This run uses the ASAP7 PDK with modified .lib files. The gates' delay, capacitance and power values were changed, so the results differ from those of the original ASAP7. The other PDK files (.lef, .gds, wire RC) are unchanged.

==> src/rtl/carry4_alu2_seq.sv <==
`default_nettype none
// ============================================================================
// Module   : carry4_alu2_seq
// Purpose  : Issues one LANES-byte operation to an 8-bit ALU lane by lane,
//            chaining carries and assembling the wide result and flags.
//            Optional watchdog: define CARRY4_ALU2_SEQ_TIMEOUT_EN.
// Revision : 1.0  initial release
// ============================================================================
module carry4_alu2_seq #(
    parameter int LANES = 4
) (
    input  logic                 aclk,
    input  logic                 aresetn,
    input  logic                 req_valid,
    output logic                 req_ready,
    input  logic [2:0]           req_opcode,
    input  logic                 req_carry,
    input  logic [8*LANES-1:0]   req_operand0,
    input  logic [8*LANES-1:0]   req_operand1,
    output logic                 resp_valid,
    input  logic                 resp_ready,
    output logic [8*LANES-1:0]   resp_result,
    output logic                 resp_carry,
    output logic                 resp_zero,
    output logic                 resp_sign,
    output logic                 resp_error,
    output logic                 alu_enable,
    output logic                 alu_write,
    output logic                 alu_strobe,
    output logic                 alu_carryflag,
    output logic [2:0]           alu_opcode,
    output logic [7:0]           alu_operand0,
    output logic [7:0]           alu_operand1,
    input  logic [7:0]           alu_result,
    input  logic                 alu_carry_in,
    input  logic                 alu_zero_in,
    input  logic                 alu_sign_in,
    input  logic                 alu_ready
);

    localparam int                c_W    = 8 * LANES;
    localparam int                c_LW   = (LANES > 1) ? $clog2(LANES) : 1;
    localparam logic [c_LW-1:0]   c_LAST = c_LW'(LANES - 1);

    typedef enum logic [1:0] {
        S_IDLE  = 2'd0,
        S_ISSUE = 2'd1,
        S_WAIT  = 2'd2,
        S_DONE  = 2'd3
    } state_t;

    state_t              r_state;
    logic [c_LW-1:0]     r_lane;
    logic [c_W-1:0]      r_op0;
    logic [c_W-1:0]      r_op1;
    logic [c_W-1:0]      r_acc;
    logic                r_zero;
    logic                r_req_ready;
    logic                r_resp_valid;
    logic [c_W-1:0]      r_resp_result;
    logic                r_resp_carry;
    logic                r_resp_zero;
    logic                r_resp_sign;
    logic                r_alu_en;
    logic                r_alu_strobe;
    logic                r_alu_cf;
    logic [2:0]          r_alu_opc;
    logic [7:0]          r_alu_op0;
    logic [7:0]          r_alu_op1;

    logic [c_LW+2:0]     w_base;
    logic [c_W-1:0]      w_acc_next;
    logic                w_timeout;

    assign w_base = {r_lane, 3'b000};

    always_comb begin
        w_acc_next                = r_acc;
        w_acc_next[w_base +: 8]   = alu_result;
    end

`ifdef CARRY4_ALU2_SEQ_TIMEOUT_EN
    logic [3:0] r_wdog;
    logic       r_resp_error;

    // Fifteenth WAIT cycle without alu_ready is the one where r_wdog reads 14.
    assign w_timeout  = (r_state == S_WAIT) && !alu_ready && (r_wdog == 4'd14);
    assign resp_error = r_resp_error;

    always_ff @(posedge aclk or negedge aresetn) begin
        if (!aresetn) begin
            r_wdog       <= 4'd0;
            r_resp_error <= 1'b0;
        end else begin
            if (r_state == S_ISSUE)
                r_wdog <= 4'd0;
            else if (r_state == S_WAIT && !alu_ready)
                r_wdog <= r_wdog + 4'd1;
            if (w_timeout)
                r_resp_error <= 1'b1;
            else if (r_state == S_DONE && resp_ready)
                r_resp_error <= 1'b0;
        end
    end
`else
    assign w_timeout  = 1'b0;
    assign resp_error = 1'b0;
`endif

    always_ff @(posedge aclk or negedge aresetn) begin
        if (!aresetn) begin
            r_state       <= S_IDLE;
            r_lane        <= '0;
            r_op0         <= '0;
            r_op1         <= '0;
            r_acc         <= '0;
            r_zero        <= 1'b0;
            r_req_ready   <= 1'b1;
            r_resp_valid  <= 1'b0;
            r_resp_result <= '0;
            r_resp_carry  <= 1'b0;
            r_resp_zero   <= 1'b0;
            r_resp_sign   <= 1'b0;
            r_alu_en      <= 1'b0;
            r_alu_strobe  <= 1'b0;
            r_alu_cf      <= 1'b0;
            r_alu_opc     <= 3'd0;
            r_alu_op0     <= 8'd0;
            r_alu_op1     <= 8'd0;
        end else begin
            case (r_state)
                S_IDLE: begin
                    if (req_valid) begin
                        // Lane 0 goes straight to the ALU; the rest wait in the shifters.
                        r_state      <= S_ISSUE;
                        r_lane       <= '0;
                        r_req_ready  <= 1'b0;
                        r_alu_en     <= 1'b1;
                        r_alu_strobe <= 1'b1;
                        r_alu_opc    <= req_opcode;
                        r_alu_cf     <= req_carry;
                        r_alu_op0    <= req_operand0[7:0];
                        r_alu_op1    <= req_operand1[7:0];
                        r_op0        <= req_operand0 >> 8;
                        r_op1        <= req_operand1 >> 8;
                        r_acc        <= '0;
                        r_zero       <= 1'b1;
                    end
                end
                S_ISSUE: begin
                    r_alu_strobe <= 1'b0;
                    r_state      <= S_WAIT;
                end
                S_WAIT: begin
                    if (alu_ready) begin
                        r_acc  <= w_acc_next;
                        r_zero <= r_zero & alu_zero_in;
                        if (r_lane == c_LAST) begin
                            r_state       <= S_DONE;
                            r_resp_valid  <= 1'b1;
                            r_resp_result <= w_acc_next;
                            r_resp_carry  <= alu_carry_in;
                            r_resp_zero   <= r_zero & alu_zero_in;
                            r_resp_sign   <= alu_sign_in;
                            r_alu_en      <= 1'b0;
                            r_alu_opc     <= 3'd0;
                            r_alu_cf      <= 1'b0;
                            r_alu_op0     <= 8'd0;
                            r_alu_op1     <= 8'd0;
                        end else begin
                            r_state      <= S_ISSUE;
                            r_lane       <= r_lane + c_LW'(1);
                            r_alu_strobe <= 1'b1;
                            r_alu_cf     <= alu_carry_in;
                            r_alu_op0    <= r_op0[7:0];
                            r_alu_op1    <= r_op1[7:0];
                            r_op0        <= r_op0 >> 8;
                            r_op1        <= r_op1 >> 8;
                        end
                    end else if (w_timeout) begin
                        r_state       <= S_DONE;
                        r_resp_valid  <= 1'b1;
                        r_resp_result <= '0;
                        r_resp_carry  <= 1'b0;
                        r_resp_zero   <= 1'b0;
                        r_resp_sign   <= 1'b0;
                        r_alu_en      <= 1'b0;
                        r_alu_opc     <= 3'd0;
                        r_alu_cf      <= 1'b0;
                        r_alu_op0     <= 8'd0;
                        r_alu_op1     <= 8'd0;
                    end
                end
                S_DONE: begin
                    if (resp_ready) begin
                        r_state       <= S_IDLE;
                        r_req_ready   <= 1'b1;
                        r_resp_valid  <= 1'b0;
                        r_resp_result <= '0;
                        r_resp_carry  <= 1'b0;
                        r_resp_zero   <= 1'b0;
                        r_resp_sign   <= 1'b0;
                    end
                end
                default: r_state <= S_IDLE;
            endcase
        end
    end

    assign req_ready     = r_req_ready;
    assign resp_valid    = r_resp_valid;
    assign resp_result   = r_resp_result;
    assign resp_carry    = r_resp_carry;
    assign resp_zero     = r_resp_zero;
    assign resp_sign     = r_resp_sign;
    assign alu_enable    = r_alu_en;
    assign alu_write     = r_alu_en;
    assign alu_strobe    = r_alu_strobe;
    assign alu_carryflag = r_alu_cf;
    assign alu_opcode    = r_alu_opc;
    assign alu_operand0  = r_alu_op0;
    assign alu_operand1  = r_alu_op1;

endmodule
`default_nettype wire
==> config.mk <==
export PLATFORM = asap7
export DESIGN_NAME = carry4_alu2_seq
export DESIGN_NICKNAME = d
export VERILOG_FILES = /design/src/rtl/carry4_alu2_seq.sv
export SDC_FILE = /design/constraint.sdc
export NUM_CORES = 1
export LEC_CHECK = 0
export ABC_AREA = 1
export ABC_CLOCK_PERIOD_IN_PS = 430
export BC_NLDM_LIB_FILES = /design/modified/asap7sc7p5t_AO_RVT_FF_nldm_211120.lib /design/modified/asap7sc7p5t_INVBUF_RVT_FF_nldm_220122.lib /design/modified/asap7sc7p5t_OA_RVT_FF_nldm_211120.lib /design/modified/asap7sc7p5t_SIMPLE_RVT_FF_nldm_211120.lib /design/modified/asap7sc7p5t_SEQ_RVT_FF_nldm_220123.lib
export BUFFER_PORTS_ARGS = -buffer_cell BUFx2_ASAP7_75t_R
export CAP_MARGIN = 20
export CELL_PAD_IN_SITES_DETAIL_PLACEMENT = 1
export CELL_PAD_IN_SITES_GLOBAL_PLACEMENT = 1
export CORE_MARGIN = 2
export CORE_UTILIZATION = 50
export CORNER = BC
export DETAILED_ROUTE_END_ITERATION = 7
export PLACE_DENSITY = 0.95
export SLEW_MARGIN = 20
export SYNTH_ARGS = -nofsm -noshare
export SYNTH_HDL_FRONTEND = slang
export SYNTH_SLANG_ARGS = --single-unit
==> constraint.sdc <==
# times in ps, capacitances in fF
create_clock -name aclk -period 430 [get_ports aclk]
set_input_delay 86 -clock aclk [delete_from_list [all_inputs] [get_ports aclk]]
set_output_delay 86 -clock aclk [all_outputs]
set_load 10 [all_outputs]
==> asap7_excerpts/config.mk <==
# Some lines of asap7/config.mk
# The design's config.mk overrides what is set with ?=.
export DONT_USE_CELLS          = *x1p*_ASAP7* *xp*_ASAP7*
export DONT_USE_CELLS          += SDF* ICG*
export IO_PLACER_H             ?= M4
export IO_PLACER_V             ?= M5
export PLACE_DENSITY ?= 0.60
export MIN_ROUTING_LAYER       ?= M2
export MIN_CLK_ROUTING_LAYER   ?= M4
export MAX_ROUTING_LAYER       ?= M7
==> asap7_excerpts/tech.lef <==
# Some lines of asap7/lef/asap7_tech_1x_201209.lef
LAYER M1
  TYPE ROUTING ;
  DIRECTION VERTICAL ;
  PITCH 0.036 ;
  WIDTH 0.018 ;
END M1
LAYER M2
  TYPE ROUTING ;
  DIRECTION HORIZONTAL ;
  WIDTH 0.018 ;
  PITCH 0.045 0.036 ;
END M2
LAYER M3
  TYPE ROUTING ;
  DIRECTION VERTICAL ;
  PITCH 0.036 ;
  WIDTH 0.018 ;
END M3
LAYER M4
  TYPE ROUTING ;
  DIRECTION HORIZONTAL ;
  PITCH 0.048 ;
  WIDTH 0.024 ;
END M4
LAYER M5
  TYPE ROUTING ;
  DIRECTION VERTICAL ;
  PITCH 0.048 ;
  WIDTH 0.024 ;
END M5
LAYER M6
  TYPE ROUTING ;
  DIRECTION HORIZONTAL ;
  PITCH 0.064 ;
  WIDTH 0.032 ;
END M6
LAYER M7
  TYPE ROUTING ;
  DIRECTION VERTICAL ;
  PITCH 0.064 ;
  WIDTH 0.032 ;
  TYPE ROUTING ;
  DIRECTION VERTICAL ;
END M7
# Some lines of asap7/lef/asap7sc7p5t_28_R_1x_220121a.lef
SITE asap7sc7p5t
  CLASS CORE ;
  SIZE 0.054 BY 0.270 ;
END asap7sc7p5t
==> asap7_excerpts/setRC.tcl <==
# Some lines of asap7/setRC.tcl
# Resistance in kohm and capacitance in fF, per um of wire. Final timing uses extracted values instead.
set_layer_rc -layer M2 -resistance 4.62311E-02 -capacitance 1.84542E-01
set_layer_rc -layer M3 -resistance 3.63251E-02 -capacitance 1.53955E-01
set_layer_rc -layer M4 -resistance 2.03083E-02 -capacitance 1.89434E-01
set_layer_rc -layer M5 -resistance 1.93005E-02 -capacitance 1.71593E-01
set_layer_rc -layer M6 -resistance 1.18619E-02 -capacitance 1.76146E-01
set_layer_rc -layer M7 -resistance 1.25311E-02 -capacitance 1.47030E-01
set_wire_rc -signal -resistance 3.23151E-02 -capacitance 1.73323E-01
set_wire_rc -clock -resistance 5.13971E-02 -capacitance 1.44549E-01
==> asap7_excerpts/modified/cells.lib <==
/* Modified .lib (not the original ASAP7 values) */
/* An excerpt, not the whole library; the values are the modified ones that the flow read. Cells:
   for some kinds of gate, the type with the most instances after synthesis of the first run. Some
   cells of the worst setup path after layout of the first run are included. Some of that path's
   arcs have their delay table, with only the index points near the path's slews and loads. Where
   several tables fit an arc's edges, the slowest sets its delay; tables that set no delay on this
   path are left out. Further tables are examples, with their first few index points only. Units and
   nominal conditions, the same in each file, are given once. Everything else is left out. */
/* /design/modified/asap7sc7p5t_AO_RVT_FF_nldm_211120.lib (modified) */
library (asap7sc7p5t_AO_RVT_FF_nldm_211120) {
  delay_model : table_lookup;
  capacitive_load_unit (1,ff);
  leakage_power_unit : "1pW";
  time_unit : "1ps";
  voltage_unit : "1V";
  nom_voltage : 0.77;
  lu_table_template (delay_template_7x7_x1) {
    variable_1 : input_net_transition;
    variable_2 : total_output_net_capacitance;
  }
  power_lut_template (power_template_7x7_x1) {
    variable_1 : input_transition_time;
    variable_2 : total_output_net_capacitance;
  }
  cell (AOI21x1_ASAP7_75t_R) {
    area : 0.11664;
    leakage_power () {
      value : 65.442;
    }
    pin (Y) {
      direction : output;
      function : "(!A1 * !B) + (!A2 * !B)";
      timing () {
        related_pin : "A1";
        timing_sense : negative_unate;
        timing_type : combinational;
        cell_rise (delay_template_7x7_x1) {
          index_1 ("5, 10, 20");
          index_2 ("0.36, 0.72");
          values ( \
            "6.68432, 7.84489", \
            "7.73735, 9.02756", \
            "9.17808, 10.6637" \
          );
        }
      }
      internal_power () {
        related_pin : "B";
        when : "(!A1 * !A2)";
        rise_power (power_template_7x7_x1) {
          index_1 ("5, 10, 20");
          index_2 ("0.36, 0.72");
          values ( \
            "0.428736, 0.435048", \
            "0.421521, 0.425023", \
            "0.427124, 0.428377" \
          );
        }
      }
    }
    pin (A1) {
      direction : input;
      capacitance : 1.1778;
    }
    pin (A2) {
      direction : input;
      capacitance : 1.03528;
    }
    pin (B) {
      direction : input;
      capacitance : 1.17954;
    }
  }
}
/* /design/modified/asap7sc7p5t_INVBUF_RVT_FF_nldm_220122.lib (modified) */
library (asap7sc7p5t_INVBUF_RVT_FF_nldm_211120) {
  lu_table_template (delay_template_7x7_x1) {
    variable_1 : input_net_transition;
    variable_2 : total_output_net_capacitance;
  }
  power_lut_template (power_template_7x7_x1) {
    variable_1 : input_transition_time;
    variable_2 : total_output_net_capacitance;
  }
  cell (BUFx2_ASAP7_75t_R) {
    area : 0.0729;
    leakage_power () {
      value : 71.3225;
    }
    pin (Y) {
      direction : output;
      function : "A";
    }
    pin (A) {
      direction : input;
      capacitance : 0.698221;
    }
  }
  cell (BUFx3_ASAP7_75t_R) {
    area : 0.08748;
    pin (Y) {
      direction : output;
      function : "A";
      timing () {
        related_pin : "A";
        timing_sense : positive_unate;
        timing_type : combinational;
        cell_rise (delay_template_7x7_x1) {
          index_1 ("10, 20, 40");
          index_2 ("23.04, 46.08, 92.16");
          values ( \
            "44.2298, 71.3482, 125.488", \
            "47.808, 74.947, 129.08", \
            "52.7461, 79.8995, 134.02" \
          );
        }
      }
    }
    pin (A) {
      direction : input;
      capacitance : 0.839151;
    }
  }
  cell (BUFx6f_ASAP7_75t_R) {
    area : 0.1458;
    pin (Y) {
      direction : output;
      function : "A";
      timing () {
        related_pin : "A";
        timing_sense : positive_unate;
        timing_type : combinational;
        cell_fall (delay_template_7x7_x1) {
          index_1 ("40, 80");
          index_2 ("23.04, 46.08, 92.16");
          values ( \
            "40.4054, 52.7755, 77.0188", \
            "49.3571, 61.7726, 86.0796" \
          );
        }
      }
    }
    pin (A) {
      direction : input;
      capacitance : 1.61312;
    }
  }
  cell (INVx1_ASAP7_75t_R) {
    area : 0.04374;
    leakage_power () {
      value : 20.8744;
    }
    pin (Y) {
      direction : output;
      function : "!A";
      timing () {
        related_pin : "A";
        timing_sense : negative_unate;
        timing_type : combinational;
        cell_fall (delay_template_7x7_x1) {
          index_1 ("80, 160");
          index_2 ("2.88, 5.76, 11.52");
          values ( \
            "33.149, 49.1651, 73.1883", \
            "42.3148, 63.2643, 95.825" \
          );
        }
      }
      internal_power () {
        related_pin : "A";
        rise_power (power_template_7x7_x1) {
          index_1 ("5, 10, 20");
          index_2 ("0.72, 1.44");
          values ( \
            "0.195142, 0.200979", \
            "0.187889, 0.191401", \
            "0.190422, 0.191795" \
          );
        }
      }
    }
    pin (A) {
      direction : input;
      capacitance : 0.827296;
    }
  }
}
/* /design/modified/asap7sc7p5t_OA_RVT_FF_nldm_211120.lib (modified) */
library (asap7sc7p5t_OA_RVT_FF_nldm_211120) {
  lu_table_template (delay_template_7x7_x1) {
    variable_1 : input_net_transition;
    variable_2 : total_output_net_capacitance;
  }
  cell (OAI22x1_ASAP7_75t_R) {
    area : 0.1458;
    leakage_power () {
      value : 88.8577;
    }
    pin (Y) {
      direction : output;
      function : "(!A1 * !A2) + (!B1 * !B2)";
      timing () {
        related_pin : "B2";
        timing_sense : negative_unate;
        timing_type : combinational;
        when : "(A1 * A2 * !B1)";
        cell_rise (delay_template_7x7_x1) {
          index_1 ("40, 80");
          index_2 ("0.72, 1.44");
          values ( \
            "30.1742, 35.1", \
            "39.9882, 46.1982" \
          );
        }
      }
    }
    pin (A1) {
      direction : input;
      capacitance : 1.65274;
    }
    pin (A2) {
      direction : input;
      capacitance : 1.84256;
    }
    pin (B1) {
      direction : input;
      capacitance : 1.52406;
    }
    pin (B2) {
      direction : input;
      capacitance : 1.72398;
    }
  }
}
/* /design/modified/asap7sc7p5t_SIMPLE_RVT_FF_nldm_211120.lib (modified) */
library (asap7sc7p5t_SIMPLE_RVT_FF_nldm_250407) {
  lu_table_template (delay_template_7x7) {
    variable_1 : input_net_transition;
    variable_2 : total_output_net_capacitance;
  }
  cell (AND3x1_ASAP7_75t_R) {
    area : 0.08748;
    cell_leakage_power : 34.8204;
    leakage_power () {
      value : 34.8204;
    }
    pin (Y) {
      direction : output;
      function : "(A * B * C)";
      timing () {
        related_pin : "A";
        timing_sense : positive_unate;
        timing_type : combinational;
        cell_rise (delay_template_7x7) {
          index_1 ("5, 10");
          index_2 ("0.72, 1.44, 2.88");
          values ( \
            "18.1189, 21.0637, 26.092", \
            "19.5634, 22.4917, 27.5123" \
          );
        }
      }
    }
    pin (A) {
      direction : input;
      capacitance : 0.666388;
    }
    pin (B) {
      direction : input;
      capacitance : 0.624696;
    }
    pin (C) {
      direction : input;
      capacitance : 0.658325;
    }
  }
  cell (NAND2x1_ASAP7_75t_R) {
    area : 0.08748;
    cell_leakage_power : 52.5764;
    leakage_power () {
      value : 52.5764;
    }
    pin (Y) {
      direction : output;
      function : "(!A) + (!B)";
      timing () {
        related_pin : "A";
        timing_sense : negative_unate;
        timing_type : combinational;
        cell_rise (delay_template_7x7) {
          index_1 ("5, 10");
          index_2 ("0.72, 1.44");
          values ( \
            "12.0977, 15.2212", \
            "14.6546, 17.7968" \
          );
        }
      }
    }
    pin (A) {
      direction : input;
      capacitance : 1.44583;
    }
    pin (B) {
      direction : input;
      capacitance : 1.44794;
    }
  }
  cell (NOR2x1_ASAP7_75t_R) {
    area : 0.08748;
    cell_leakage_power : 37.6158;
    leakage_power () {
      value : 37.6158;
    }
    pin (Y) {
      direction : output;
      function : "(!A * !B)";
    }
    pin (A) {
      direction : input;
      capacitance : 1.04586;
    }
    pin (B) {
      direction : input;
      capacitance : 1.06002;
    }
  }
  cell (NOR2x2_ASAP7_75t_R) {
    area : 0.1458;
    pin (Y) {
      direction : output;
      function : "(!A * !B)";
      timing () {
        related_pin : "B";
        timing_sense : negative_unate;
        timing_type : combinational;
        cell_rise (delay_template_7x7) {
          index_1 ("80, 160, 320");
          index_2 ("1.44, 2.88, 5.76");
          values ( \
            "20.3688, 26.9168, 37.5615", \
            "26.1775, 34.6808, 48.4895", \
            "33.9077, 44.9859, 62.9047" \
          );
        }
      }
    }
    pin (A) {
      direction : input;
      capacitance : 2.02398;
    }
    pin (B) {
      direction : input;
      capacitance : 2.13752;
    }
  }
  cell (OR3x1_ASAP7_75t_R) {
    area : 0.08748;
    cell_leakage_power : 29.1227;
    leakage_power () {
      value : 29.1227;
    }
    pin (Y) {
      direction : output;
      function : "(A) + (B) + (C)";
      timing () {
        related_pin : "A";
        timing_sense : positive_unate;
        timing_type : combinational;
        cell_rise (delay_template_7x7) {
          index_1 ("5, 10");
          index_2 ("0.72, 1.44");
          values ( \
            "15.4776, 18.7025", \
            "17.6579, 20.8869" \
          );
        }
      }
    }
    pin (A) {
      direction : input;
      capacitance : 0.810582;
    }
    pin (B) {
      direction : input;
      capacitance : 0.760352;
    }
    pin (C) {
      direction : input;
      capacitance : 0.801372;
    }
  }
  cell (TIEHIx1_ASAP7_75t_R) {
    area : 0.04374;
    cell_leakage_power : 0.354587;
    leakage_power () {
      value : 0.354587;
    }
    pin (H) {
      direction : output;
      function : "1";
    }
  }
}
/* /design/modified/asap7sc7p5t_SEQ_RVT_FF_nldm_220123.lib (modified) */
library (asap7sc7p5t_SEQ_RVT_FF_nldm_220123) {
  lu_table_template (delay_template_7x7) {
    variable_1 : input_net_transition;
    variable_2 : total_output_net_capacitance;
  }
  power_lut_template (passive_power_template_7x1) {
    variable_1 : input_transition_time;
  }
  cell (DFFASRHQNx1_ASAP7_75t_R) {
    area : 0.37908;
    leakage_power () {
      value : 80.0818;
    }
    pin (QN) {
      direction : output;
      function : "IQN";
      timing () {
        related_pin : "CLK";
        timing_sense : non_unate;
        timing_type : rising_edge;
        cell_fall (delay_template_7x7) {
          index_1 ("5, 10, 20");
          index_2 ("2.88, 5.76");
          values ( \
            "54.2377, 65.4123", \
            "56.0216, 67.1929", \
            "59.275, 70.4468" \
          );
        }
      }
    }
    pin (CLK) {
      direction : input;
      capacitance : 0.568562;
      internal_power () {
        when : "(!D * !RESETN * !SETN * !QN)";
        rise_power (passive_power_template_7x1) {
          index_1 ("5, 10, 20");
          values ( \
            "0.49506, 0.487897, 0.480959" \
          );
        }
      }
    }
    pin (D) {
      direction : input;
      capacitance : 0.704475;
    }
    pin (RESETN) {
      direction : input;
      capacitance : 0.907287;
    }
    pin (SETN) {
      direction : input;
      capacitance : 1.31584;
    }
    ff (IQN,IQNN) {
      clear : "!SETN";
      clocked_on : "CLK";
      next_state : "!D";
      preset : "!RESETN";
    }
  }
}
# results with the modified .lib
* Cells and area after synthesis of the first run, for the excerpt's cell types
** Instances and area
- AOI21x1 :: number 309, total area 36.042 sq um
- INVx1 :: number 226, total area 9.885 sq um
- DFFASRHQNx1 :: number 144, total area 54.588 sq um
- NOR2x1 :: number 63, total area 5.511 sq um
- BUFx2 :: number 52, total area 3.791 sq um
- NAND2x1 :: number 22, total area 1.925 sq um
- BUFx3 :: number 18, total area 1.575 sq um
- AND3x1 :: number 12, total area 1.050 sq um
- NOR2x2 :: number 2, total area 0.292 sq um
- BUFx6f :: number 1, total area 0.146 sq um
- OAI22x1 :: number 1, total area 0.146 sq um
- OR3x1 :: number 1, total area 0.087 sq um
- TIEHIx1 :: number 1, total area 0.044 sq um
- types not in the excerpt (9) :: number 116, total area 15.396 sq um
- total :: number 968, total area 130.476 sq um

* Cell delays on the worst setup path of the routed design of the first run
Extracted parasitics: loads include the wires, and delays are computed at the effective capacitance, not at the whole load.
** Start of the path
- Kind :: register to register
- Clock arrival at the launching flip-flop :: 91.5 ps
** Arc by arc
- DFFASRHQNx1 :: timing arc CLK to QN, edges rise to fall, input wire delay 0.0 ps, slew at the input 17.0 ps, fanout 3, output load 5.21 fF, cell delay 67.1 ps
- BUFx6f :: timing arc A to Y, edges fall to fall, input wire delay 0.6 ps, slew at the input 46.1 ps, fanout 56, output load 76.05 fF, cell delay 58.8 ps
- NOR2x2 :: timing arc B to Y, edges fall to rise, input wire delay 11.7 ps, slew at the input 109.5 ps, fanout 2, output load 2.28 fF, cell delay 26.7 ps
- BUFx3 :: timing arc A to Y, edges rise to rise, input wire delay 0.1 ps, slew at the input 36.6 ps, fanout 35, output load 38.49 fF, cell delay 64.3 ps
- INVx1 :: timing arc A to Y, edges rise to fall, input wire delay 12.2 ps, slew at the input 121.0 ps, fanout 3, output load 4.86 fF, cell delay 50.4 ps
- OAI22x1 :: timing arc B2 to Y, edges fall to rise, input wire delay 0.3 ps, slew at the input 70.8 ps, fanout 1, output load 0.87 fF, cell delay 39.0 ps
** End of the path
- Arrival :: 422.7 ps
- Data required time :: 501.5 ps
- Path slack :: 78.7 ps

# results with the modified .lib
==> flow_metrics.tcl, run 1 <==
set metrics [dict create \
    setup_viol 0 \
    power_density_mw_per_mm2 32360 \
    drt_first_pass_iters 4 \
    ys_seq_area_share_pct 41.84 \
    total_power_mw 4.966 \
    grt-ovfl-total 0 \
    cts_tree "built" \
    grtUsageTotal_pct 9.572 \
    yosys.cell_types.count 22 \
    hp-class "input pin to register" \
    synth_top_cell_area_share_pct 41.84 \
    place_area_sq_um 147.6 \
    drtIter0Drc 159 \
    tns_ps 0 \
    yosys-top-cells-count "309 x AOI21x1, 226 x INVx1, 144 x DFFASRHQNx1" \
    worst-setup-path-type "register to register" \
    num_antenna_cells 0 \
    dieWidth_microns 20.15 \
    cts_buffers 17 \
    wl_mm 3.175 \
    cts_max_path_buffers 2 \
    dr_wl_m4_microns 369 \
    max_freq_ghz 2.847 \
    floorplan.initialDensity_pct 50.90 \
    tightest_slew_ps 227.3 \
    wire_per_inst_microns 2.343 \
    path_max_fanout 56 \
    cap_violations 0 \
    rsz0062_at_grt "no" \
    drc_errors 0 \
    core_sq_um 256.3 \
    grt_pass1_wl_mm 5.062 \
    cts.repair.resized 0 \
    synthMostInstantiatedCell "AOI21x1" \
    grt_pass1_vias 9218 \
    hold_viol 0 \
    instances_no_fill 1355 \
    fin_nets 1308 \
    dieArea_sq_um 406.2 \
    die_height_microns 20.15 \
    vias_per_cell 6.925 \
    ys.flop_type "DFFASRHQNx1" \
    clk_latency_ps 95 \
    clock_skew_ps 6.214 \
    ys_seq_elements 144 \
    area_growth_pct 17.61 \
    clock_sinks 144 \
    r2r_cells 5 \
    root_buffer "BUFx4" \
    min_path_cells 3 \
    placed_cells 1323 \
    hold_buffers 0 \
    ys_warn_count 1 \
    avgSynthCellArea_sq_um 0.1348 \
    grt_max_degree 69 \
    slew_headroom_pct 28.97 \
    cp-start-kind "register" \
    synth_area_sq_um 130.5 \
    cts_setup_buffers 0 \
    worstPathRequired_ps 501 \
    cp_data_arrival_time_ps 423 \
    port_buffers 143 \
    gp_congestion 0.5716 \
    placementRows 59 \
    vias 9383 \
    p_leak_nw 42.07 \
    antenna_left 0 \
    synthArstFlopShare_pct 100.0 \
    htreeDepth 4 \
    final_area_sq_um 153.5 \
    multiInputGateArea_sq_um 59.97 \
    fin_crit_ps 351.3 \
    status "finished, final reports clean" \
    drive_gt1_share_pct 17.46 \
    final.period_utilization_pct 81.69 \
    endpoint_kind "register" \
    ios 145 \
    seqCellArea_sq_um 54.59 \
    hpwl_mm 2.246 \
    syn_inst 968 \
    nFillCells 1853 \
    peakVddDrop_uv 11580 \
    worst_setup_hold_path_clk_slew_ps 19 \
    wl_m2_mm 1.066 \
    synthTopCellsByArea "DFFASRHQNx1 42%, AOI21x1 28%, INVx1 7.6%" \
    drv_slew 0 \
    wl_m3_mm 1.598 \
    yosysTopAreaCell "DFFASRHQNx1" \
]
-- critical path, cell delays in order, from the launching register on --
cell and delay, ps:
DFFASRHQNx1 67, BUFx6f 59, NOR2x2 27, BUFx3 64, INVx1 50, OAI22x1 39
-- report_power, final --
| group | leakage (nW) | total [mW] | switching, mW | internal, mW |
|---|---|---|---|---|
| sequential | 7.29 | 1.50 | 0.120 | 1.38 |
| clock | 4.42 | 0.576 | 0.246 | 0.329 |
| combinational | 30.4 | 2.89 | 1.95 | 0.938 |
| total | 42.1 | 4.97 | 2.31 | 2.65 |
-- cell usage in the layout (no fill, tap or decap) --
cell type,Yosys,final
NAND2x1,22,22
INVx2,2,1
AOI211x1,48,48
NOR2x1,63,62
BUFx2,52,143
INVx5,0,1
BUFx3,18,15
AO21x1,32,32
DFFASRHQNx1,144,144
BUFx10,0,16
BUFx24,0,2
BUFx12,0,3
BUFx4,0,2
AND3x1,12,12
OA21x2,1,1
AOI21x1,309,309
TIELOx1,1,1
INVx4,0,5
INVx3,2,5
OAI22x1,1,1
OR3x1,1,1
BUFx6f,1,9
AOI22x1,19,19
INVx1,226,226
AND2x2,9,9
BUFx8,0,1
TIEHIx1,1,144
NOR2x2,2,3
-- cell type report --
class | count | area share [%]
clock buffer | 24 | 3.382
clock inverter | 8 | 0.4466
inverter | 230 | 6.622
multi-input combinational | 519 | 39.08
sequential | 144 | 35.57
tap | 118 | 2.242
tie | 145 | 4.133
timing repair buffer | 167 | 8.523
-- kinds of logic (layout without fill, tap and decap cells) --
family                 Yosys count  in the layout  synth area share [%]
buffers and inverters          303            429                 12.18
AOI/OAI and AO/OA              410            410                 38.52
and+or+nand+nor                109            109                 7.397
DFF                            144            144                 41.84
other                            2            145               0.06705
-- worst paths after layout --
check                                 from         endpoint  slack [ps]
setup / recovery                r_state[0]        req_ready          79
hold / removal             req_operand1[4]  alu_operand1[4]          10
setup reg to reg                r_state[0]        req_ready          79
hold reg to reg                  r_op0[11]         r_op0[3]          55
max in group asynchronous          aresetn        r_op1[17]         284
min in group asynchronous          aresetn  resp_result[27]          12
-- metrics by stage --
step	setup slack [ps]	utilization [%]	hold slack (ps)
floorplan	166.2	-	50.80
global placement	94.05	57.57	57.24
detailed placement	91.89	57.57	58.09
CTS	82.28	59.86	9.079
global route	70.89	59.86	7.019
finish	78.75	59.86	10.31
-- flip-flops by register name (all words and copies together), names as in the netlist, 3 cells and up --
name and count:
r_acc 32, resp_result 32, r_op0 24, alu_operand1 8, r_op1 24, alu_opcode 3
alu_operand0 8
-- metal layers --
layer	track usage (%)	vias up	share of wire, %
M7	0	-	0
M6	0	0	0
M5	3.007	0	4.4
M4	4.086	113	12
M3	19.75	568	50
M2	20.00	5234	34
M1	-	3468	-
Power figures use the tool's default switching activity.
==> run 2: changes to the inputs <==
--- a/config.mk
+++ b/config.mk
@@ -5,18 +5,18 @@
 export SDC_FILE = /design/constraint.sdc
 export NUM_CORES = 1
 export LEC_CHECK = 0
-export ABC_AREA = 1
-export ABC_CLOCK_PERIOD_IN_PS = 430
+export ABC_AREA = 0
+export ABC_CLOCK_PERIOD_IN_PS = 360
 export BC_NLDM_LIB_FILES = /design/modified/asap7sc7p5t_AO_RVT_FF_nldm_211120.lib /design/modified/asap7sc7p5t_INVBUF_RVT_FF_nldm_220122.lib /design/modified/asap7sc7p5t_OA_RVT_FF_nldm_211120.lib /design/modified/asap7sc7p5t_SIMPLE_RVT_FF_nldm_211120.lib /design/modified/asap7sc7p5t_SEQ_RVT_FF_nldm_220123.lib
 export BUFFER_PORTS_ARGS = -buffer_cell BUFx2_ASAP7_75t_R
 export CAP_MARGIN = 20
 export CELL_PAD_IN_SITES_DETAIL_PLACEMENT = 1
 export CELL_PAD_IN_SITES_GLOBAL_PLACEMENT = 1
 export CORE_MARGIN = 2
-export CORE_UTILIZATION = 50
+export CORE_UTILIZATION = 45
 export CORNER = BC
 export DETAILED_ROUTE_END_ITERATION = 7
-export PLACE_DENSITY = 0.95
+export PLACE_DENSITY = 0.89
 export SLEW_MARGIN = 20
 export SYNTH_ARGS = -nofsm -noshare
 export SYNTH_HDL_FRONTEND = slang
==> constraint.sdc (replaced) <==
# times in ps, capacitances in fF
create_clock -name aclk -period 360 [get_ports aclk]
set_input_delay 72 -clock aclk [delete_from_list [all_inputs] [get_ports aclk]]
set_output_delay 72 -clock aclk [all_outputs]
set_load 10 [all_outputs]
# results with the modified .lib
==> flow_metrics.tcl, run 2 <==
set metrics [dict create \
    rsz0062_at_grt "no" \
    clock_skew_ps 5.411 \
    num_antenna_cells 0 \
    r2r_setup_slack_ps 37 \
    fin_crit_ps 322.7 \
    die_height_microns 18.50 \
    final_common_cell "BUFx2" \
    drc_errors 0 \
    cpPeakStageDelay_ps 82 \
    drt_first_pass_iters 4 \
    yosysTopAreaCell "DFFASRHQNx1" \
    yosys.cell_types.count 29 \
    r2r_cells 4 \
    grt-ovfl-total 0 \
    root_buffer "BUFx4" \
    max_freq_ghz 3.099 \
    hold_viol 0 \
    cts_tree "built" \
    htreeDepth 4 \
    hp-class "input pin to register" \
    vias_per_cell 7.111 \
    clk_latency_ps 91 \
    tns_ps 0 \
    status "finished, final reports clean" \
    hpwl_mm 1.820 \
    endpoint_kind "register" \
    placed_cells 963 \
    cts_buffers 17 \
    worstHoldEndpoint "resp_result[31]" \
    power_density_mw_per_mm2 30090 \
    min_path_cells 2 \
    gp_congestion 0.5636 \
    tightest_slew_ps 154.4 \
    synthMostInstantiatedCell "DFFASRHQNx1" \
    grt_pass1_vias 6753 \
    cts.repair.resized 0 \
    path_max_fanout 26 \
    cts_max_path_buffers 2 \
    grtUsageTotal_pct 8.621 \
    peakVddDrop_uv 7618 \
    synthTopCellsByArea "DFFASRHQNx1 54%, AO32x1 6.3%, AOI22x1 5.1%" \
    worst-setup-path-type "register to register" \
    cap_violations 0 \
    slew_headroom_pct 51.75 \
    final.period_utilization_pct 89.63 \
    ys.flop_type "DFFASRHQNx1" \
    drive_gt1_share_pct 32.09 \
    area_growth_pct 27.31 \
    p_leak_nw 35.68 \
    final_cell_mix "164 x BUFx2, 136 x DFFASRHQNx1, 136 x TIEHIx1, 107 x INVx1, 51 x AO32x1" \
    synthArstFlopShare_pct 100.0 \
    yosys-top-cells-count "136 x DFFASRHQNx1, 107 x INVx1, 51 x AO32x1" \
    antenna_left 0 \
    syn_inst 603 \
    ys_warn_count 1 \
    fin_nets 981 \
    hold_buffers 20 \
    reg2reg_to "resp_result[21]" \
    worst_setup_hold_path_clk_slew_ps 17 \
    drv_slew 0 \
    wire_per_inst_microns 2.404 \
    wl_mm 2.442 \
    setup_viol 0 \
    r2r_start "r_state[0]" \
    cp-start-kind "register" \
    largest_register_ffs 32 \
    synth_top_cell_area_share_pct 54.47 \
    placementRows 53 \
    clock_sinks 136 \
    dieArea_sq_um 342.4 \
    synth_area_sq_um 94.65 \
    grt_max_degree 48 \
    ys_seq_area_share_pct 54.47 \
    grt_pass1_wl_mm 3.752 \
    cts_setup_buffers 0 \
    ios 145 \
    ys_seq_elements 136 \
    instances_no_fill 1016 \
    slowest_stage "DFFASRHQNx1" \
    avgSynthCellArea_sq_um 0.1570 \
    dieWidth_microns 18.50 \
    drtIter0Drc 241 \
    vias 7225 \
    cp_data_arrival_time_ps 396 \
    core_sq_um 206.3 \
    floorplan.initialDensity_pct 45.88 \
    hold_start "alu_result[7]" \
    worstPathCellList "INVx2 > NAND2x1 > AO21x1 > AO32x1" \
    worstPathRequired_ps 433 \
    port_buffers 143 \
]
==> run 2: cell count changes after synthesis, moves of 9 or more <==
cell      change
INVx1       -119
NAND2x1      +28
AO21x1       -20
NOR2x1       -24
OA222x2      +17
BUFx3        -14
OA211x2      +34
AOI21x1     -306
AOI211x1     -48
AOI22x1      +14
AO221x1      +16
OR3x1         +9
AO32x1       +51
==> run 2: where the power goes <==
| group | internal, mW | switching, mW | leakage, nW |
|---|---|---|---|
| logic | 0.645 | 0.911 | 24.9 |
| registers | 1.23 | 0.178 | 6.41 |
| clock network | 0.391 | 0.270 | 4.36 |
==> run 2: how the worst max path moves through the flow <==
stage	from	endpoint	slack [ps]	cells past startpoint
2_1_floorplan	r_lane[1]	r_op1[6]	93	7
3_3_place_gp	req_valid	r_acc[13]	50	5
3_5_place_dp	req_valid	r_acc[11]	45	5
4_1_cts	r_state[0]	resp_result[21]	43	4
5_1_grt	r_state[0]	resp_result[21]	28	4
6_report	r_state[0]	resp_result[21]	37	4
==> run 2: metrics by stage <==
| stage | utilization, % | power [mW] | hold WS, ps | instance area [sq um] | worst slack (ps) |
|---|---|---|---|---|---|
| floorplan | - | 2.738 | 42.08 | 100.6 | 93.15 |
| global placement | 54.86 | 2.958 | 44.38 | 113.2 | 50.25 |
| detailed placement | 54.86 | 2.978 | 45.03 | 113.2 | 44.67 |
| CTS | 58.37 | 3.628 | 2.794 | 120.4 | 42.72 |
| global route | 58.41 | 3.716 | 2.495 | 120.5 | 27.89 |
| finish | 58.41 | 3.626 | 7.448 | 120.5 | 37.32 |
==> run 2: cell type report <==
type | instances | area, sq um
clock inverters | 7 | 0.5686
multi-input cells | 307 | 34.58
flip-flops and latches | 136 | 51.55
clock buffers | 25 | 5.220
fillers | 1450 | 85.82
repair buffers | 189 | 14.70
inverters | 109 | 4.797
well taps | 106 | 3.091
tie cells | 137 | 5.992
==> run 2: worst max-delay path, delay by kind of cell, from the launching register on <==
family / cells / cell delay (ps)
AOI/OAI and AO/OA: 2 / 108
buffers and inverters: 1 / 40
DFF: 1 / 82
and+or+nand+nor: 1 / 63
==> run 2: metal layers <==
layer | GRT usage [%] | wire, microns | vias up
M1 | - | - | 2579
M4 | 3.780 | 308 | 118
M3 | 16.34 | 1158 | 549
M6 | 0 | 0 | 0
M5 | 4.310 | 173 | 0
M7 | 0 | 0 | -
M2 | 18.14 | 801 | 3979
==> run 2: kinds of logic (layout without fill, tap and decap cells) <==
logic type             count (synthesis)  after routing  share of synthesized area, %
AO/OA/AOI/OAI                        181            181                         24.65
buffers and inverters                158            330                         8.980
flip-flops                           136            136                         54.47
AND/OR/NAND/NOR                      126            126                         11.81
other                                  2            137                       0.09242
==> run 3: changes to the inputs <==
--- a/config.mk
+++ b/config.mk
@@ -16,6 +16,7 @@
 export CORE_UTILIZATION = 45
 export CORNER = BC
 export DETAILED_ROUTE_END_ITERATION = 7
+export MAX_ROUTING_LAYER = M5
 export PLACE_DENSITY = 0.89
 export SLEW_MARGIN = 20
 export SYNTH_ARGS = -nofsm -noshare
# results with the modified .lib
==> flow_metrics.tcl, run 3 (synthesized netlist as in run 2, its figures left out) <==
set metrics [dict create \
    clock_sinks 136 \
    wire_per_inst_microns 2.469 \
    port_buffers 143 \
    cp-start-kind "register" \
    core_sq_um 206.3 \
    tns_ps 0 \
    clk_latency_ps 92 \
    area_growth_pct 28.37 \
    placementRows 53 \
    hp-class "input pin to register" \
    grt_pass1_wl_mm 3.847 \
    final_cell_mix "163 x BUFx2, 136 x DFFASRHQNx1, 136 x TIEHIx1, 107 x INVx1, 51 x AO32x1" \
    total_power_mw 3.716 \
    rsz0062_at_grt "no" \
    worst-setup-path-type "register to register" \
    status "finished, final reports clean" \
    cap_violations 0 \
    ios 145 \
    hpwl_mm 1.819 \
    cts_max_path_buffers 2 \
    fin_nets 981 \
    largest_register_ffs 32 \
    wl_mm 2.508 \
    grt-ovfl-total 0 \
    drtIter0Drc 314 \
    worst_setup_hold_path_clk_slew_ps 18 \
    p_leak_nw 36.64 \
    grt_max_degree 44 \
    antenna_left 0 \
    dieArea_sq_um 342.4 \
    worstPathRequired_ps 442 \
    drive_gt1_share_pct 32.09 \
    num_antenna_cells 0 \
    drv_slew 0 \
    grtUsageTotal_pct 11.55 \
    path_max_fanout 34 \
    wl_m3_mm 1.233 \
    slew_headroom_pct 58.50 \
    htreeDepth 4 \
    final.period_utilization_pct 91.26 \
    grt_pass1_vias 6839 \
    cp_data_arrival_time_ps 411 \
    setup_viol 0 \
    peakVddDrop_uv 7435 \
    drt_first_pass_iters 4 \
    drc_errors 0 \
    placed_cells 963 \
    wl_m2_microns 850 \
    dr_wl_m4_microns 284 \
    cts_tree "built" \
    endpoint_kind "register" \
    root_buffer "BUFx4" \
    final_common_cell "BUFx2" \
    max_freq_ghz 3.044 \
    vias 7262 \
    cts_setup_buffers 0 \
    die_height_microns 18.50 \
    tightest_slew_ps 132.8 \
    vias_per_cell 7.148 \
    hold_viol 0 \
    power_density_mw_per_mm2 30580 \
    cts_buffers 17 \
    fin_crit_ps 328.5 \
    clock_skew_ps 5.571 \
    cts.repair.resized 0 \
    floorplan.initialDensity_pct 45.88 \
    gp_congestion 0.6102 \
    instances_no_fill 1016 \
    dieWidth_microns 18.50 \
]
-- run 3: cell count changes in the layout (fill, tap and decap cells not counted) --
cell and delta:
BUFx3 -3, BUFx12 -2, INVx4 +1, INVx6 +1, BUFx6f +3, BUFx24 +3
BUFx2 -1, INVx3 -2
-- run 3: per-layer routing --
| metal | track usage (%) | vias to the layer above | share of wire, % |
|---|---|---|---|
| M2 | 18.53 | 4077 | 34 |
| M4 | 3.575 | 107 | 11 |
| M3 | 17.68 | 499 | 49 |
| M7 | - | - | 0 |
| M6 | - | 0 | 0 |
| M5 | 3.654 | 0 | 5.6 |
| M1 | - | 2579 | - |
-- run 3: what timing repair did --
action | 4_1_cts | 5_1_grt
endpoints found under the setup margin | 0 | 0
endpoints found under the hold margin | 20 | 1
hold buffers | 20 | 1
-- run 3: per-stage QoR --
step                setup WS (ps)  hold slack [ps]  cell area (sq um)  utilization (%)
floorplan                   93.15            42.08              100.6                -
finish                      31.46            7.675              121.5            58.89
CTS                         41.79            2.290              121.4            58.86
global placement            50.76            44.38              113.4            54.94
detailed placement          42.18            44.84              113.4            54.94
global route                26.74            3.236              121.5            58.89
-- run 3: final cells by class --
type	count	area, sq um
Multi-Input combinational cell	307	34.58
Clock buffer	25	5.992
Clock inverter	7	0.6269
Timing Repair Buffer	189	14.87
Sequential cell	136	51.55
Tap cell	106	3.091
Fill cell	1428	84.81
Tie cell	137	5.992
Inverter	109	4.797
-- run 3: report_power, final --
| part | internal [mW] | switching, mW | total, mW |
|---|---|---|---|
| logic | 0.650 | 0.921 | 1.57 |
| clock network | 0.455 | 0.283 | 0.739 |
| registers | 1.23 | 0.177 | 1.41 |
-- run 3: path summary, 6_finish.rpt --
check | startpoint | end | slack [ps] | cells after the start
worst max register to register | r_state[1] | alu_operand1[7] | 31 | 5
worst max-delay path | r_state[1] | alu_operand1[7] | 31 | 5
worst min register to register | r_op1[8] | r_op1[8] | 45 | 1
worst min-delay path | alu_result[7] | resp_result[31] | 8 | 2
min in group asynchronous | aresetn | resp_result[12] | 18 | 2
max in group asynchronous | aresetn | r_op1[22] | 236 | 3
-- run 3: critical path, stage by stage (launching register included) --
cell         delay [ps]
DFFASRHQNx1          64
BUFx6f               41
BUFx6f               43
OR3x1                51
BUFx3                38
OA222x2              56
